$ cat config.mk
export PLATFORM = asap7
export DESIGN_NAME = pooling_kxk_stream
export DESIGN_NICKNAME = d
export VERILOG_FILES = /design/src/rtl/pooling_kxk_stream.sv
export SDC_FILE = /design/constraint.sdc
export NUM_CORES = 1
export LEC_CHECK = 0
export ABC_AREA = 1
export ABC_CLOCK_PERIOD_IN_PS = 830
export BUFFER_PORTS_ARGS = -buffer_cell BUFx4_ASAP7_75t_R
export CAP_MARGIN = 20
export CORE_UTILIZATION = 65
export CORNER = TC
export DETAILED_ROUTE_END_ITERATION = 6
export PLACE_DENSITY_LB_ADDON = 0.25
export SLEW_MARGIN = 25
export SYNTH_ARGS = -nofsm -noshare
export SYNTH_HDL_FRONTEND = slang
export SYNTH_SLANG_ARGS = --single-unit
$ cat constraint.sdc
# times in ps, capacitances in fF
create_clock -name clk -period 830 [get_ports clk]
set_input_delay 83 -clock clk [delete_from_list [all_inputs] [get_ports clk]]
set_output_delay 83 -clock clk [all_outputs]
set_load 2 [all_outputs]
$ cat src/rtl/pooling_kxk_stream.sv
// Streaming KxK pooling (stride K) over an IMG_N x IMG_N raster-order image of signed pixels.
// Define POOL_MAX_EN to honour `mode` (max pooling); otherwise averaging is always used.
module pooling_kxk_stream #(
    parameter int DATA_W = 16,
    parameter int IMG_N  = 28,
    parameter int POOL_K = 2
) (
    input  logic              clk,
    input  logic              rst_n,
    input  logic              start,
    input  logic              mode,
    input  logic              pixel_valid,
    input  logic [DATA_W-1:0] pixel_in,
    output logic              busy,
    output logic              out_valid,
    output logic [DATA_W-1:0] pixel_out,
    output logic              finish
);
    localparam int LOG_K = $clog2(POOL_K);
    localparam int ACC_W = DATA_W + 2 * LOG_K;
    localparam int NWIN  = IMG_N / POOL_K;
    localparam int LIM   = NWIN * POOL_K;
    localparam int CW    = $clog2(IMG_N + 1);
    localparam int IW    = (NWIN > 1) ? $clog2(NWIN) : 1;
    localparam int unsigned NACC = 1 << IW;
    localparam logic signed [ACC_W-1:0] BIAS = ACC_W'(POOL_K * POOL_K - 1);

    typedef enum logic [1:0] {IDLE, RUN, DONE} state_t;
    state_t state, state_nx;

    logic [CW-1:0]           row, col;
    logic signed [ACC_W-1:0] acc [NACC];
    logic                    accept, last_pix, in_win, win_first, win_last;
    logic [IW-1:0]           win_idx;
    logic signed [ACC_W-1:0] pix_ext, cur, upd, biased;
    logic [DATA_W-1:0]       avg_res, result;

`ifdef POOL_MAX_EN
    logic mode_q;

    always_ff @(posedge clk or negedge rst_n) begin
        if (!rst_n)
            mode_q <= 1'b0;
        else if (state == IDLE && start)
            mode_q <= mode;
    end
`else
    logic unused_mode;
    assign unused_mode = mode;
`endif

    always_ff @(posedge clk or negedge rst_n) begin
        if (!rst_n)
            state <= IDLE;
        else
            state <= state_nx;
    end

    always_comb begin
        state_nx = state;
        busy     = 1'b0;
        finish   = 1'b0;
        case (state)
            IDLE: if (start) state_nx = RUN;
            RUN: begin
                busy = 1'b1;
                if (accept && last_pix) state_nx = DONE;
            end
            DONE: begin
                busy     = 1'b1;
                finish   = 1'b1;
                state_nx = IDLE;
            end
            default: state_nx = IDLE;
        endcase
    end

    always_comb begin
        accept    = (state == RUN) && pixel_valid;
        last_pix  = (row == CW'(IMG_N - 1)) && (col == CW'(IMG_N - 1));
        in_win    = (row < CW'(LIM)) && (col < CW'(LIM));
        win_first = (row[LOG_K-1:0] == '0) && (col[LOG_K-1:0] == '0);
        win_last  = (row[LOG_K-1:0] == '1) && (col[LOG_K-1:0] == '1);
        win_idx   = IW'(col >> LOG_K);
        pix_ext   = ACC_W'($signed(pixel_in));
        cur       = acc[win_idx];
    end

    // Negative sums get a K*K-1 bias before the shift so the quotient truncates toward zero.
    always_comb begin
        upd = cur + pix_ext;
`ifdef POOL_MAX_EN
        if (mode_q) upd = (pix_ext > cur) ? pix_ext : cur;
`endif
        if (win_first) upd = pix_ext;
        biased  = upd + (upd[ACC_W-1] ? BIAS : '0);
        avg_res = DATA_W'(biased >>> (2 * LOG_K));
        result  = avg_res;
`ifdef POOL_MAX_EN
        if (mode_q) result = upd[DATA_W-1:0];
`endif
    end

    always_ff @(posedge clk or negedge rst_n) begin
        if (!rst_n) begin
            row       <= '0;
            col       <= '0;
            out_valid <= 1'b0;
            pixel_out <= '0;
            for (int unsigned i = 0; i < NACC; i++) acc[i] <= '0;
        end else begin
            out_valid <= 1'b0;
            if (state == IDLE && start) begin
                row <= '0;
                col <= '0;
                for (int unsigned i = 0; i < NACC; i++) acc[i] <= '0;
            end else if (accept) begin
                if (col == CW'(IMG_N - 1)) begin
                    col <= '0;
                    row <= row + CW'(1);
                end else begin
                    col <= col + CW'(1);
                end
                if (in_win) begin
                    acc[win_idx] <= upd;
                    if (win_last) begin
                        out_valid <= 1'b1;
                        pixel_out <= result;
                    end
                end
            end
        end
    end
endmodule

$ cat asap7_excerpts/config.mk
# Some lines of asap7/config.mk
# The design's config.mk overrides what is set with ?=.
export DONT_USE_CELLS          = *x1p*_ASAP7* *xp*_ASAP7*
export DONT_USE_CELLS          += SDF* ICG*
export IO_PLACER_H             ?= M4
export IO_PLACER_V             ?= M5
export PLACE_DENSITY ?= 0.60
export MIN_ROUTING_LAYER       ?= M2
export MIN_CLK_ROUTING_LAYER   ?= M4
export MAX_ROUTING_LAYER       ?= M7
$ cat asap7_excerpts/tech.lef
# Some lines of asap7/lef/asap7_tech_1x_201209.lef
LAYER M2
  TYPE ROUTING ;
  DIRECTION HORIZONTAL ;
  WIDTH 0.018 ;
  PITCH 0.045 0.036 ;
END M2
LAYER M3
  TYPE ROUTING ;
  DIRECTION VERTICAL ;
  PITCH 0.036 ;
  WIDTH 0.018 ;
END M3
LAYER M4
  TYPE ROUTING ;
  DIRECTION HORIZONTAL ;
  PITCH 0.048 ;
  WIDTH 0.024 ;
END M4
LAYER M5
  TYPE ROUTING ;
  DIRECTION VERTICAL ;
  PITCH 0.048 ;
  WIDTH 0.024 ;
END M5
LAYER M6
  TYPE ROUTING ;
  DIRECTION HORIZONTAL ;
  PITCH 0.064 ;
  WIDTH 0.032 ;
END M6
LAYER M7
  TYPE ROUTING ;
  DIRECTION VERTICAL ;
  PITCH 0.064 ;
  WIDTH 0.032 ;
  TYPE ROUTING ;
  DIRECTION VERTICAL ;
END M7
# Some lines of asap7/lef/asap7sc7p5t_28_R_1x_220121a.lef
SITE asap7sc7p5t
  CLASS CORE ;
  SIZE 0.054 BY 0.270 ;
END asap7sc7p5t
$ cat asap7_excerpts/setRC.tcl
# Some lines of asap7/setRC.tcl
# kohm/um and fF/um, for estimates until the routed wires are extracted.
set_layer_rc -layer M2 -resistance 4.62311E-02 -capacitance 1.84542E-01
set_layer_rc -layer M3 -resistance 3.63251E-02 -capacitance 1.53955E-01
set_layer_rc -layer M4 -resistance 2.03083E-02 -capacitance 1.89434E-01
set_layer_rc -layer M5 -resistance 1.93005E-02 -capacitance 1.71593E-01
set_layer_rc -layer M6 -resistance 1.18619E-02 -capacitance 1.76146E-01
set_layer_rc -layer M7 -resistance 1.25311E-02 -capacitance 1.47030E-01
set_wire_rc -signal -resistance 3.23151E-02 -capacitance 1.73323E-01
set_wire_rc -clock -resistance 5.13971E-02 -capacitance 1.44549E-01
$ cat asap7_excerpts/cells.lib
/* An excerpt, not the whole library; the values are those that the flow read. Cells: for some kinds
   of gate, the type with the most instances after synthesis of the first run. Some cells of the
   worst setup path after synthesis of the first run are included. Delay tables are given for some
   arcs of that path, cut to the rows and columns near its slews and loads. Units and nominal
   conditions, the same in each file, are given once. Other cells, attributes and tables are
   omitted. */
/* asap7/lib/NLDM/asap7sc7p5t_AO_RVT_TT_nldm_211120.lib.gz */
library (asap7sc7p5t_AO_RVT_TT_nldm_211120) {
  delay_model : table_lookup;
  capacitive_load_unit (1,ff);
  leakage_power_unit : "1pW";
  time_unit : "1ps";
  voltage_unit : "1V";
  nom_temperature : 25;
  nom_voltage : 0.7;
  operating_conditions (PVT_0P7V_25C) {
    process : 1;
    temperature : 25;
    voltage : 0.7;
  }
  lu_table_template (delay_template_7x7_x1) {
    variable_1 : input_net_transition;
    variable_2 : total_output_net_capacitance;
  }
  cell (AO22x1_ASAP7_75t_R) {
    area : 0.13122;
    leakage_power () {
      value : 109.675;
    }
    pin (Y) {
      direction : output;
      function : "(A1 * A2) + (B1 * B2)";
    }
    pin (A1) {
      direction : input;
      capacitance : 0.373286;
    }
    pin (A2) {
      direction : input;
      capacitance : 0.408576;
    }
    pin (B1) {
      direction : input;
      capacitance : 0.396932;
    }
    pin (B2) {
      direction : input;
      capacitance : 0.423442;
    }
  }
  cell (AOI21x1_ASAP7_75t_R) {
    area : 0.11664;
    pin (Y) {
      direction : output;
      function : "(!A1 * !B) + (!A2 * !B)";
      timing () {
        related_pin : "A1";
        timing_sense : negative_unate;
        timing_type : combinational;
        cell_rise (delay_template_7x7_x1) {
          index_1 ("10, 20, 40");
          index_2 ("0.72, 1.44, 2.88");
          values ( \
            "11.0027, 13.9756, 19.7324", \
            "13.1862, 16.4899, 22.2574", \
            "16.2676, 20.1967, 27.066" \
          );
        }
      }
    }
    pin (A1) {
      direction : input;
      capacitance : 1.11252;
    }
    pin (A2) {
      direction : input;
      capacitance : 0.963289;
    }
    pin (B) {
      direction : input;
      capacitance : 1.13437;
    }
  }
}
/* asap7/lib/NLDM/asap7sc7p5t_INVBUF_RVT_TT_nldm_220122.lib.gz */
library (asap7sc7p5t_INVBUF_RVT_TT_nldm_211120) {
  lu_table_template (delay_template_7x7_x1) {
    variable_1 : input_net_transition;
    variable_2 : total_output_net_capacitance;
  }
  cell (BUFx12f_ASAP7_75t_R) {
    area : 0.26244;
    pin (Y) {
      direction : output;
      function : "A";
      timing () {
        related_pin : "A";
        timing_sense : positive_unate;
        timing_type : combinational;
        cell_fall (delay_template_7x7_x1) {
          index_1 ("10, 20, 40");
          index_2 ("5.76, 11.52, 23.04");
          values ( \
            "18.1214, 20.4883, 24.4453", \
            "21.6225, 23.9807, 27.9103", \
            "27.5888, 30.0249, 34.0631" \
          );
        }
      }
    }
    pin (A) {
      direction : input;
      capacitance : 2.34288;
    }
  }
  cell (INVx1_ASAP7_75t_R) {
    area : 0.04374;
    leakage_power () {
      value : 51.1588;
    }
    pin (Y) {
      direction : output;
      function : "!A";
    }
    pin (A) {
      direction : input;
      capacitance : 0.619928;
    }
  }
  cell (INVx4_ASAP7_75t_R) {
    area : 0.08748;
    pin (Y) {
      direction : output;
      function : "!A";
      timing () {
        related_pin : "A";
        timing_sense : negative_unate;
        timing_type : combinational;
        cell_fall (delay_template_7x7_x1) {
          index_1 ("10, 20");
          index_2 ("2.88, 5.76");
          values ( \
            "7.3937, 9.92727", \
            "9.68742, 13.0611" \
          );
        }
      }
    }
    pin (A) {
      direction : input;
      capacitance : 2.33645;
    }
  }
}
/* asap7/lib/NLDM/asap7sc7p5t_SEQ_RVT_TT_nldm_220123.lib */
library (asap7sc7p5t_SEQ_RVT_TT_nldm_220123) {
  cell (DFFASRHQNx1_ASAP7_75t_R) {
    area : 0.37908;
    leakage_power () {
      value : 288.555;
    }
    pin (QN) {
      direction : output;
      function : "IQN";
    }
    pin (CLK) {
      direction : input;
      capacitance : 0.462899;
    }
    pin (D) {
      direction : input;
      capacitance : 0.561679;
    }
    pin (RESETN) {
      direction : input;
      capacitance : 0.73979;
    }
    pin (SETN) {
      direction : input;
      capacitance : 1.07945;
    }
    ff (IQN,IQNN) {
      clear : "!SETN";
      clocked_on : "CLK";
      next_state : "!D";
      preset : "!RESETN";
    }
  }
}
/* asap7/lib/NLDM/asap7sc7p5t_SIMPLE_RVT_TT_nldm_211120.lib.gz */
library (asap7sc7p5t_SIMPLE_RVT_TT_nldm_211120) {
  lu_table_template (delay_template_7x7_x1) {
    variable_1 : input_net_transition;
    variable_2 : total_output_net_capacitance;
  }
  cell (NAND2x1_ASAP7_75t_R) {
    area : 0.08748;
    pin (Y) {
      direction : output;
      function : "(!A) + (!B)";
      timing () {
        related_pin : "B";
        timing_sense : negative_unate;
        timing_type : combinational;
        cell_rise (delay_template_7x7_x1) {
          index_1 ("10, 20, 40, 80");
          index_2 ("0.72, 1.44");
          values ( \
            "10.162, 13.1686", \
            "13.3084, 16.7799", \
            "17.7759, 22.5123", \
            "24.1527, 30.6965" \
          );
        }
      }
    }
    pin (A) {
      direction : input;
      capacitance : 0.990183;
    }
    pin (B) {
      direction : input;
      capacitance : 0.990331;
    }
  }
  cell (NOR2x1_ASAP7_75t_R) {
    area : 0.08748;
    leakage_power () {
      value : 82.0628;
    }
    pin (Y) {
      direction : output;
      function : "(!A * !B)";
      timing () {
        related_pin : "B";
        timing_sense : negative_unate;
        timing_type : combinational;
        cell_rise (delay_template_7x7_x1) {
          index_1 ("10, 20, 40, 80");
          index_2 ("0.72, 1.44");
          values ( \
            "9.71345, 12.7294", \
            "12.2779, 15.8252", \
            "15.6756, 20.4139", \
            "19.9003, 26.358" \
          );
        }
      }
    }
    pin (A) {
      direction : input;
      capacitance : 1.00136;
    }
    pin (B) {
      direction : input;
      capacitance : 1.01718;
    }
  }
}
Use of the excerpt's cells after synthesis of the first run
cells by type
  cell type         number  total area (um^2)
  INVx1             392     17.146
  DFFASRHQNx1       317     120.168
  NOR2x1            304     26.594
  AO22x1            263     34.511
  NAND2x1           135     11.810
  AOI21x1           104     12.131
  BUFx12f           5       1.312
  INVx4             2       0.175
  other types (33)  530     61.003
  total             2052    284.849

Cell delays on the worst setup path before layout of the first run
Ideal clock, no wire load.

start of the path
  kind = register -> register
  launch clock arrival = 0.0 ps

arcs
  cell type    pins       edge in and out  input transition (ps)  output load (fF)  cell delay (ps)
  DFFASRHQNx1  CLK -> QN  rise -> rise     0.0                    1.20              53.0
  BUFx6f       A -> Y     rise -> rise     23.9                   7.78              24.6
  INVx4        A -> Y     rise -> fall     16.0                   3.60              9.5
  BUFx12f      A -> Y     fall -> fall     10.1                   15.29             21.8
  BUFx3        A -> Y     fall -> fall     14.6                   10.15             31.0
  NOR2x1       B -> Y     fall -> rise     27.0                   0.95              14.8
  OAI21x1      A2 -> Y    rise -> fall     17.8                   1.11              11.9
  AOI21x1      A1 -> Y    fall -> rise     16.9                   0.96              13.6
  NOR2x1       A -> Y     rise -> fall     18.7                   1.53              16.3
  AOI21x1      A2 -> Y    fall -> rise     17.6                   2.87              22.1
  INVx1        A -> Y     rise -> fall     32.3                   1.49              16.3
  FAx1         CI -> CON  fall -> rise     17.8                   1.61              29.7
  INVx1        A -> Y     rise -> fall     50.1                   1.97              22.0
  NOR2x1       A -> Y     fall -> rise     24.6                   0.95              15.3
  OAI21x1      A2 -> Y    rise -> fall     16.1                   3.30              18.1
  OAI21x1      A1 -> Y    fall -> rise     26.5                   1.80              21.3
  XOR2x2       A -> Y     rise -> fall     26.7                   0.96              30.8
  AOI21x1      A2 -> Y    fall -> rise     10.4                   4.91              28.1
  OAI21x1      B -> Y     rise -> fall     50.0                   4.57              33.0
  NOR3x2       C -> Y     fall -> rise     40.8                   3.61              24.2
  INVx2        A -> Y     rise -> fall     30.5                   1.93              12.6
  NOR2x2       A -> Y     fall -> rise     13.5                   4.10              17.2
  NAND2x1      B -> Y     rise -> fall     26.2                   2.09              16.6
  NAND2x1      B -> Y     fall -> rise     22.5                   0.57              13.1
  AO21x2       A2 -> Y    rise -> rise     14.6                   0.56              21.0

end of the path
  arrival time = 538.0 ps
  required time = 811.3 ps
  setup slack = 273.3 ps

==> reports/metrics.csv, run 1 <==
metric;value;unit
dpl-instance-area;298;µm²
hold_class;input port to asynchronous set/reset pin;
ys_types;41;
rows;77;
leakage;185;nW
yosysWarnings;1;
rr_worst_depth;20;
max_freq;1.30;GHz
die_height;22.9;µm
ant_nets;0;
crit_type;flip-flop to flip-flop;
setup_viol;0;
fin_crit_sh;92.5;%
powerDensity;9070;nW/µm²
end_kind;flip-flop;
dpl_worst_slack;79.3;ps
crit_fanout;49;
slowest_delay;108;ps
setup_ws;62.4;ps
finalWirelength;6290;µm
max-vdd-ir-drop;0.00579;V
initial_core_util;65.6;%
post-dp-hpwl;4190;µm
h-tree-depth;2;
maxCapViolCount;0;
critical-path-top-delay-family;simple AND/OR/NAND/NOR gates;
io-pin-count;40;
diodes;0;
synth_cells;2052;
numCtsBuffers;39;
die_x;22.9;µm
report.final.slew_viol_count;74;
drcViolationCount;0;
clkTransAtPathRegs;16;ps
start_kind;flip-flop;
route.m4.wl;1040;µm
grt_pass1_wl;9610;µm
wl_m3;3140;µm
gr-usage-all-layers;14.3;%
hold_ws;0.848;ps
period_minus_slack;768;ps
viasPerCell;7.70;
hold_viol;0;
cts_tree;built;
fin_skew;7.03;ps
yosysSeqAreaShare;42.2;%
io_buffers;38;
path_cells;INVx4 -> NAND2x2 -> NOR2x1 -> NOR2x1 -> NAND2x1 -> NAND2x1 -> OAI21x1 -> NAND2x2 -> NOR2x2 -> NAND2x2 -> NOR3x1 -> OAI21x1 -> NAND2x1 -> AOI21x1 -> XOR2x2 -> OAI21x1 -> INVx1 -> AOI21x1 -> OAI21x1 -> NAND2x1;
fillerInstances;2165;
overflow;0;
grt_pass1_vias;17587;
worstPathRequired;909;ps
nets;2372;
drive_above_1_share;9.92;%
p_total;2.81;mW
placed_cells;2459;
cp.arrival;847;ps
crit_buf_inv;2;
cts-root-buf;BUFx4;
wl_per_cell;2.48;µm
grt_start_max_net_pins;127;
crit_slowest_cell;DFFASRHQNx1;
final_common_cell;INVx1;
syn_area;285;µm²
violations;slew limit;
rsz0062_at_grt;false;
firstDrtPassIters;4;
synth.avg_cell_area;0.139;µm²
outcome;complete, but fails checks;
layout_common_cells;INVx1 (392), DFFASRHQNx1 (317), TIEHIx1 (317);
cp.depth;20;
relSlewSlack;-21.3;%
tns;0;ps
finish.utilization;71.2;%
wl_m2;1970;µm
vias;19504;
ys_seq_elements;317;
coreArea;434;µm²
clk_latency;102;ps
final_area;309;µm²
finalNonFillerCells;2532;
drt_iter0_markers;448;
dieArea;526;µm²
clock_sinks;317;
cts_buffer_depth;3;
worst_pin_slew;388;ps
finalWeightedCongestion;0.603;
area_growth_syn_to_layout;8.58;%
[sequential cells by signal, summed over array words and instances, names as in the netlist]
name       count
state          2
col            5
acc          288
row            5
pixel_out     16
out_valid      1
[worst register-to-register path, delay by kind of cell (launching register included)]
family / cells / stage delay [ps]
flops: 1 / 108
simple gates: 11 / 340
xor+xnor: 1 / 29
buf+inv: 2 / 109
compound gates: 6 / 159
[synth_stat cells]
| cell type | instances | area share [%] |
|---|---|---|
| AO32x1 | 4 | 0.16 |
| AND3x1 | 34 | 1.0 |
| NOR2x2 | 9 | 0.46 |
| NAND2x1 | 135 | 4.1 |
| INVx1 | 392 | 6.0 |
| AO221x1 | 4 | 0.20 |
| INVx2 | 4 | 0.082 |
| AO22x1 | 263 | 12 |
| OR3x1 | 2 | 0.061 |
| XNOR2x2 | 3 | 0.17 |
| OR2x2 | 1 | 0.031 |
| XOR2x2 | 28 | 1.6 |
| AOI22x1 | 29 | 1.5 |
| BUFx12f | 5 | 0.46 |
| NAND3x1 | 37 | 2.1 |
| AOI221x1 | 1 | 0.072 |
| NAND3x2 | 1 | 0.10 |
| BUFx3 | 18 | 0.55 |
| NOR3x1 | 21 | 1.2 |
| XNOR2x1 | 1 | 0.061 |
| AO21x2 | 3 | 0.11 |
| OA21x2 | 17 | 0.61 |
| AND4x1 | 1 | 0.036 |
| INVx4 | 2 | 0.061 |
| MAJx2 | 1 | 0.046 |
| AND2x2 | 17 | 0.52 |
| NAND2x2 | 11 | 0.56 |
| DFFASRHQNx1 | 317 | 42 |
| OAI22x1 | 18 | 0.92 |
| BUFx2 | 88 | 2.3 |
| BUFx4f | 7 | 0.29 |
| TIEHIx1 | 1 | 0.015 |
| BUFx6f | 8 | 0.41 |
| OAI21x1 | 120 | 4.9 |
| NOR3x2 | 1 | 0.10 |
| AND2x4 | 1 | 0.051 |
| BUFx5 | 1 | 0.041 |
| FAx1 | 1 | 0.072 |
| NOR2x1 | 304 | 9.3 |
| AO21x1 | 37 | 1.1 |
| AOI21x1 | 104 | 4.3 |
[routing by layer]
layer,part of all wire [%],global-route usage [%],up-vias
M5,2.1,2.57,6
M4,17,4.15,134
M7,0,0,-
M6,0.064,0,0
M2,31,33.7,10749
M1,-,-,6957
M3,50,29.9,1658
[where the power goes]
group          internal (mW)  switching, mW
registers              0.649          0.111
clock network          0.221          0.160
logic                  0.586           1.08
[what timing repair did]
action / in CTS / in global routing
hold buffers: 1 / 0
resized for setup: 0 / 0
setup buffers: 0 / 0
endpoints found under the hold margin: 6 / 0
[path summary, 6_finish.rpt]
| kind | startpoint | endpoint | slack, ps |
|---|---|---|---|
| worst max-delay path | col[1] | pixel_out[14] | 62 |
| worst min-delay path | rst_n | acc[219] | 0.8 |
| worst max register to register | col[1] | pixel_out[14] | 62 |
| worst min register to register | pixel_out[3] | pixel_out[3] | 57 |
| max in group asynchronous | rst_n | acc[35] | 512 |
| min in group clk | pixel_valid | row[2] | 56 |
[area by class of cell]
type,instances,area (µm²),area share (%)
Clock buffer,69,9.96,3.22
Inverter,398,17.6,5.68
Multi-Input combinational cell,1209,136,43.9
Sequential cell,317,120,38.9
Tap cell,154,4.49,1.45
Tie cell,317,13.9,4.48
Timing Repair Buffer,68,7.57,2.45
[cell families after synthesis]
kind of cell             after synthesis  synth area share, %
buffers and inverters                525                 10.2
adder cells (fa/ha/maj)                2                0.118
other                                  1               0.0154
flip-flops                           317                 42.2
AND/OR/NAND/NOR                      575                 19.7
AO/OA/AOI/OAI                        600                 26.0
XOR/XNOR                              32                 1.81
(Power assumes the default switching activity.)
==> run 2: changes to the inputs <==
ABC_CLOCK_PERIOD_IN_PS = 730   (was 830)
CORE_UTILIZATION = 63   (was 65)
clock period = 730 ps   (was 830 ps; I/O delays follow)
==> run 2 against run 1 <==
Clock-buffer cell count decreased by 2; critical path depth up 1; register-to-register slack got worse by 3 ps; non-clock buffer count up 9; largest power group unchanged; sequential share of layout area fell by 0.20 points; critical path type unchanged; sequential power up 13%; total power increased by 15%; critical endpoint is now pixel_out[10]; maximum frequency rose by 14%; the flow now finishes without violations.
==> reports/metrics.csv, run 2 (synthesis results as in run 1) <==
metric;value;unit
outcome;complete, no violations;
finalWirelength;6530;µm
finalNonFillerCells;2541;
hold_ws;7.91;ps
gr-usage-all-layers;14.7;%
rrSetupSlack;59;ps
leakage;187;nW
grt_start_max_net_pins;120;
regArea;120;µm²
swShare;47.9;%
hold_viol;0;
largestRegisters;acc: 288 flops, pixel_out: 16 flops;
postCtsSetupBuffers;0;
top_register;acc;
nets;2381;
wl_m2;2010;µm
final_common_cell;INVx1;
fin_skew;7.06;ps
wl_per_cell;2.57;µm
initial_core_util;63.7;%
rsz0062_at_grt;false;
p_comb_share;59.7;%
grt_pass1_vias;17943;
h-tree-depth;2;
rr_worst_depth;21;
placed_cells;2469;
crit_start;col[1];
maxCapViolCount;0;
overflow;0;
io_buffers;38;
relSlewSlack;31.4;%
vias;19827;
post-dp-hpwl;4300;µm
wl_m3;3250;µm
rows;78;
max-vdd-ir-drop;0.00741;V
cts_buffer_depth;3;
max_freq;1.49;GHz
grt_pass1_wl;9910;µm
report.final.slew_viol_count;0;
cts-root-buf;BUFx4;
period_minus_slack;671;ps
p_int;1.68;mW
ant_nets;0;
drive_above_1_share;10.2;%
layout_common_cells;INVx1 (392), DFFASRHQNx1 (317), TIEHIx1 (317);
cts_tree;built;
route.m4.wl;1150;µm
clkTransAtPathRegs;16;ps
r2r-end;pixel_out[10];
drcViolationCount;0;
final_area;311;µm²
path_cells;BUFx10 -> NAND2x2 -> BUFx3 -> OAI22x1 -> NOR3x1 -> NOR2x1 -> AOI21x1 -> INVx1 -> NAND2x2 -> NOR2x1 -> NAND2x1 -> NOR2x1 -> INVx1 -> OAI21x1 -> NAND2x1 -> AOI21x1 -> OAI21x1 -> NOR2x2 -> NAND3x1 -> XNOR2x1 -> AO21x2;
worstPathRequired;811;ps
tns;0;ps
die_x;23.3;µm
dpl_worst_slack;68.1;ps
critical-path-top-delay-family;simple AND/OR/NAND/NOR gates;
firstDrtPassIters;6;
diodes;0;
crit_fanout;78;
largest_reg_flops;288;
dieArea;541;µm²
io-pin-count;40;
numCtsBuffers;39;
cts_hold_buf;3;
clock_sinks;317;
top_layer;M6;
multi_input_area;136;µm²
crit_slowest_cell;NAND2x2;
crit_top_cell;NOR2x1;
r2r_start;col[1];
coreArea;447;µm²
start_kind;flip-flop;
powerDensity;10400;nW/µm²
crit_buf_inv;4;
clkPwrFrac;13.8;%
finish.utilization;69.6;%
cp.arrival;752;ps
area_growth_syn_to_layout;9.14;%
drt_iter0_markers;417;
slowest_delay;88;ps
fillerInstances;2167;
power.switching;1.54;mW
worst_pin_slew;220;ps
crit_type;flip-flop to flip-flop;
fin_crit_sh;91.9;%
dpl-instance-area;300;µm²
end_kind;flip-flop;
p_total;3.23;mW
finalWeightedCongestion;0.609;
clk_latency;103;ps
setup_viol;0;
cts.repair.resized;0;
die_height;23.3;µm
viasPerCell;7.80;
hold_class;input port to asynchronous set/reset pin;
seq_power_share;26.5;%
setup_ws;59.5;ps
run 2: cell types whose count changed in the layout (fill, tap and decap cells not counted):
cell,delta
BUFx16f,-2
BUFx10,-3
BUFx24,+1
BUFx2,-5
BUFx3,-2
BUFx6f,+11
BUFx4,-1
BUFx8,+8
run 2: how the worst max path moves through the flow:
stage / end / slack, ps / cells past startpoint
finish: pixel_out[10] / 59 / 21
global route: pixel_out[10] / 35 / 21
CTS: pixel_out[10] / 61 / 21
detailed placement: pixel_out[10] / 68 / 21
global placement: pixel_out[12] / 72 / 21
floorplan: pixel_out[11] / 173 / 24
run 2: worst reg2reg max path, delay by kind of cell (launching register included):
kind / cells / stage delay [ps]
compound gates: 6 / 119
xor+xnor: 1 / 28
buf+inv: 4 / 143
flops: 1 / 74
simple gates: 10 / 286
run 2: cell type report:
type / count / share of cell area (%)
clock buffers: 67 / 3.29
inverters: 398 / 5.65
multi-input cells: 1209 / 43.6
flip-flops and latches: 317 / 38.7
well taps: 156 / 1.46
tie cells: 317 / 4.46
repair buffers: 77 / 2.84
run 2: power groups by stage:
| stage | Combinational, mW | Sequential (mW) | Clock (mW) |
|---|---|---|---|
| 3_3_place_gp | 1.87 | 0.861 | 0 |
| 4_1_cts | 1.90 | 0.855 | 0.444 |
| 2_1_floorplan | 1.68 | 0.843 | 0 |
| 6_report | 1.93 | 0.856 | 0.445 |
| 5_1_grt | 2.01 | 0.865 | 0.461 |
| 3_5_place_dp | 1.90 | 0.864 | 0 |
run 2: layer usage:
layer / global-route usage [%] / vias to the layer above
M1: - / 6972
M2: 34.6 / 10916
M3: 30.3 / 1804
M4: 4.91 / 131
M5: 2.18 / 4
M6: 0.0926 / 0
M7: 0 / -
==> run 3: changes to the inputs <==
ABC_AREA = 0   (was 1)
==> run 3 against run 2 <==
Clock-buffer cell count is 5 lower; die area is 2.2% lower; worst setup slack worse by 55 ps; flip-flop and latch count stayed put; first-iteration DRC count is 78% higher; clock power is 8.3% lower; critical path type unchanged; clock skew is 1.6 ps higher; final area is 2.3% lower.
==> reports/metrics.csv, run 3 <==
metric;value;unit
post-dp-hpwl;4340;µm
route.m4.wl;1270;µm
grt_start_max_net_pins;153;
crit_type;flip-flop to flip-flop;
io_buffers;38;
cts.repair.resized;0;
overflow;0;
clkTransAtPathRegs;15;ps
multi_input_area;137;µm²
synth.most_common_cell;DFFASRHQNx1;
initial_core_util;63.8;%
firstDrtPassIters;5;
synthArstFlopShare;100;%
rsz0062_at_grt;false;
drive_above_1_share;21.3;%
clk_latency;103;ps
ant_nets;0;
yosysSeqAreaShare;43.2;%
crit_fanout;69;
synth.avg_cell_area;0.140;µm²
largestRegisters;acc: 288 flops, pixel_out: 16 flops;
clock_sinks;317;
drt_iter0_markers;742;
postCtsSetupBuffers;0;
fillerInstances;2141;
relSlewSlack;27.0;%
leakage;217;nW
end_kind;flip-flop;
die_height;23.0;µm
wl_m2;2020;µm
synth_ff_type;DFFASRHQNx1;
nets;2295;
period_minus_slack;725;ps
numCtsBuffers;40;
syn_area;278;µm²
fin_crit_sh;99.3;%
finalWirelength;6800;µm
max-vdd-ir-drop;0.00566;V
diodes;0;
largest_reg_flops;288;
wl_m3;3350;µm
synth.top_cell.area_share;43.2;%
hold_class;input port to asynchronous set/reset pin;
synth_common_cells;DFFASRHQNx1 (317), OAI21x1 (246), OR3x1 (234), INVx1 (173), NAND2x1 (158);
dpl_worst_slack;42.7;ps
viasPerCell;8.48;
powerDensity;9390;nW/µm²
outcome;complete, no violations;
grt_pass1_wl;10200;µm
setup_viol;0;
cts_tree;built;
synth.area.top_cells;DFFASRHQNx1 (43%), OAI21x1 (10%), OR3x1 (7.4%);
dieArea;529;µm²
drcViolationCount;0;
setup_ws;4.81;ps
vias;20771;
h-tree-depth;2;
cp.arrival;814;ps
regArea;120;µm²
synth_top_cell_by_area;DFFASRHQNx1;
gr-usage-all-layers;15.2;%
die_x;23.0;µm
layout_common_cells;DFFASRHQNx1 (317), TIEHIx1 (317), OAI21x1 (246);
ys_seq_elements;317;
report.final.slew_viol_count;0;
start_kind;flip-flop;
tns;0;ps
fin_skew;8.68;ps
maxCapViolCount;0;
max_freq;1.38;GHz
top_register;acc;
yosysWarnings;1;
io-pin-count;40;
area_growth_syn_to_layout;9.21;%
hold_ws;15.6;ps
grt_pass1_vias;18008;
rows;77;
cts-root-buf;BUFx4;
worstPathRequired;819;ps
cts_buffer_depth;3;
ys_types;47;
wl_per_cell;2.77;µm
worst_pin_slew;233;ps
hold_viol;0;
finalWeightedCongestion;0.615;
coreArea;436;µm²
synth_cells;1982;
## run 3: worst max-delay path: stages, from the launching register on
cell and delay [ps]:
DFFASRHQNx1 73, BUFx10 44, OR2x2 80, NOR2x1 21, OA33x2 44, OA211x2 49, XOR2x2 38, AND2x2 27
OA211x2 36, AO21x2 32, OA211x2 41, OR4x1 42, AOI211x1 36, AND3x1 42, AND5x1 45, AOI221x1 15
## run 3: logic make-up after synthesis
| kind of cell | Yosys count | synth area share [%] |
|---|---|---|
| buf+inv | 342 | 7.56 |
| simple gates | 716 | 23.2 |
| other cells | 1 | 0.0157 |
| xor+xnor | 30 | 1.73 |
| flops | 317 | 43.2 |
| fa+ha+maj | 11 | 0.545 |
| compound gates | 565 | 23.7 |
## run 3: stage by stage
| step | instances | util [%] | area, µm² | power [mW] |
|---|---|---|---|---|
| 6_report | 2450 | 69.7 | 304 | 2.85 |
| 3_3_place_gp | 2373 | 67.1 | 292 | 2.40 |
| 2_1_floorplan | 2298 | - | 292 | 2.20 |
| 4_1_cts | 2445 | 69.4 | 302 | 2.82 |
| 5_1_grt | 2450 | 69.7 | 304 | 2.94 |
| 3_5_place_dp | 2376 | 67.2 | 293 | 2.42 |
## run 3: layer usage
metal	up-vias	GRT usage, %	share of wire (%)
M4	149	5.52	19
M1	7118	-	-
M7	-	0	0
M3	2110	30.7	49
M2	11392	35.9	30
M6	0	0	0
M5	2	2.65	2.3
## run 3: worst paths after layout
check	from	slack, ps	endpoint	depth (start not counted)
setup / recovery	col[2]	5	pixel_out[14]	15
hold / removal	rst_n	16	acc[5]	4
setup reg to reg	col[2]	5	pixel_out[14]	15
hold reg to reg	pixel_out[9]	57	pixel_out[9]	1
max in group asynchronous	rst_n	533	pixel_out[4]	6
min in group clk	pixel_valid	39	col[0]	5
## run 3: repair_timing
item,4_1_cts,5_1_grt
hold buffers,4,0
endpoints found under the hold margin,49,0
setup endpoints to repair,0,0
## run 3: report_power, final
part | internal, mW | switching, mW | total, mW
Sequential | 0.605 | 0.0995 | 0.704
Clock | 0.226 | 0.182 | 0.408
Combinational | 0.706 | 1.03 | 1.74
## run 3: final cells by class
cell class,instances,area share [%]
multi-input cells,1322,45.1
flip-flops and latches,317,39.6
tie cells,317,4.57
repair buffers,100,3.78
clock buffers,62,2.93
inverters,175,2.53
well taps,154,1.48
clock inverters,3,0.0768
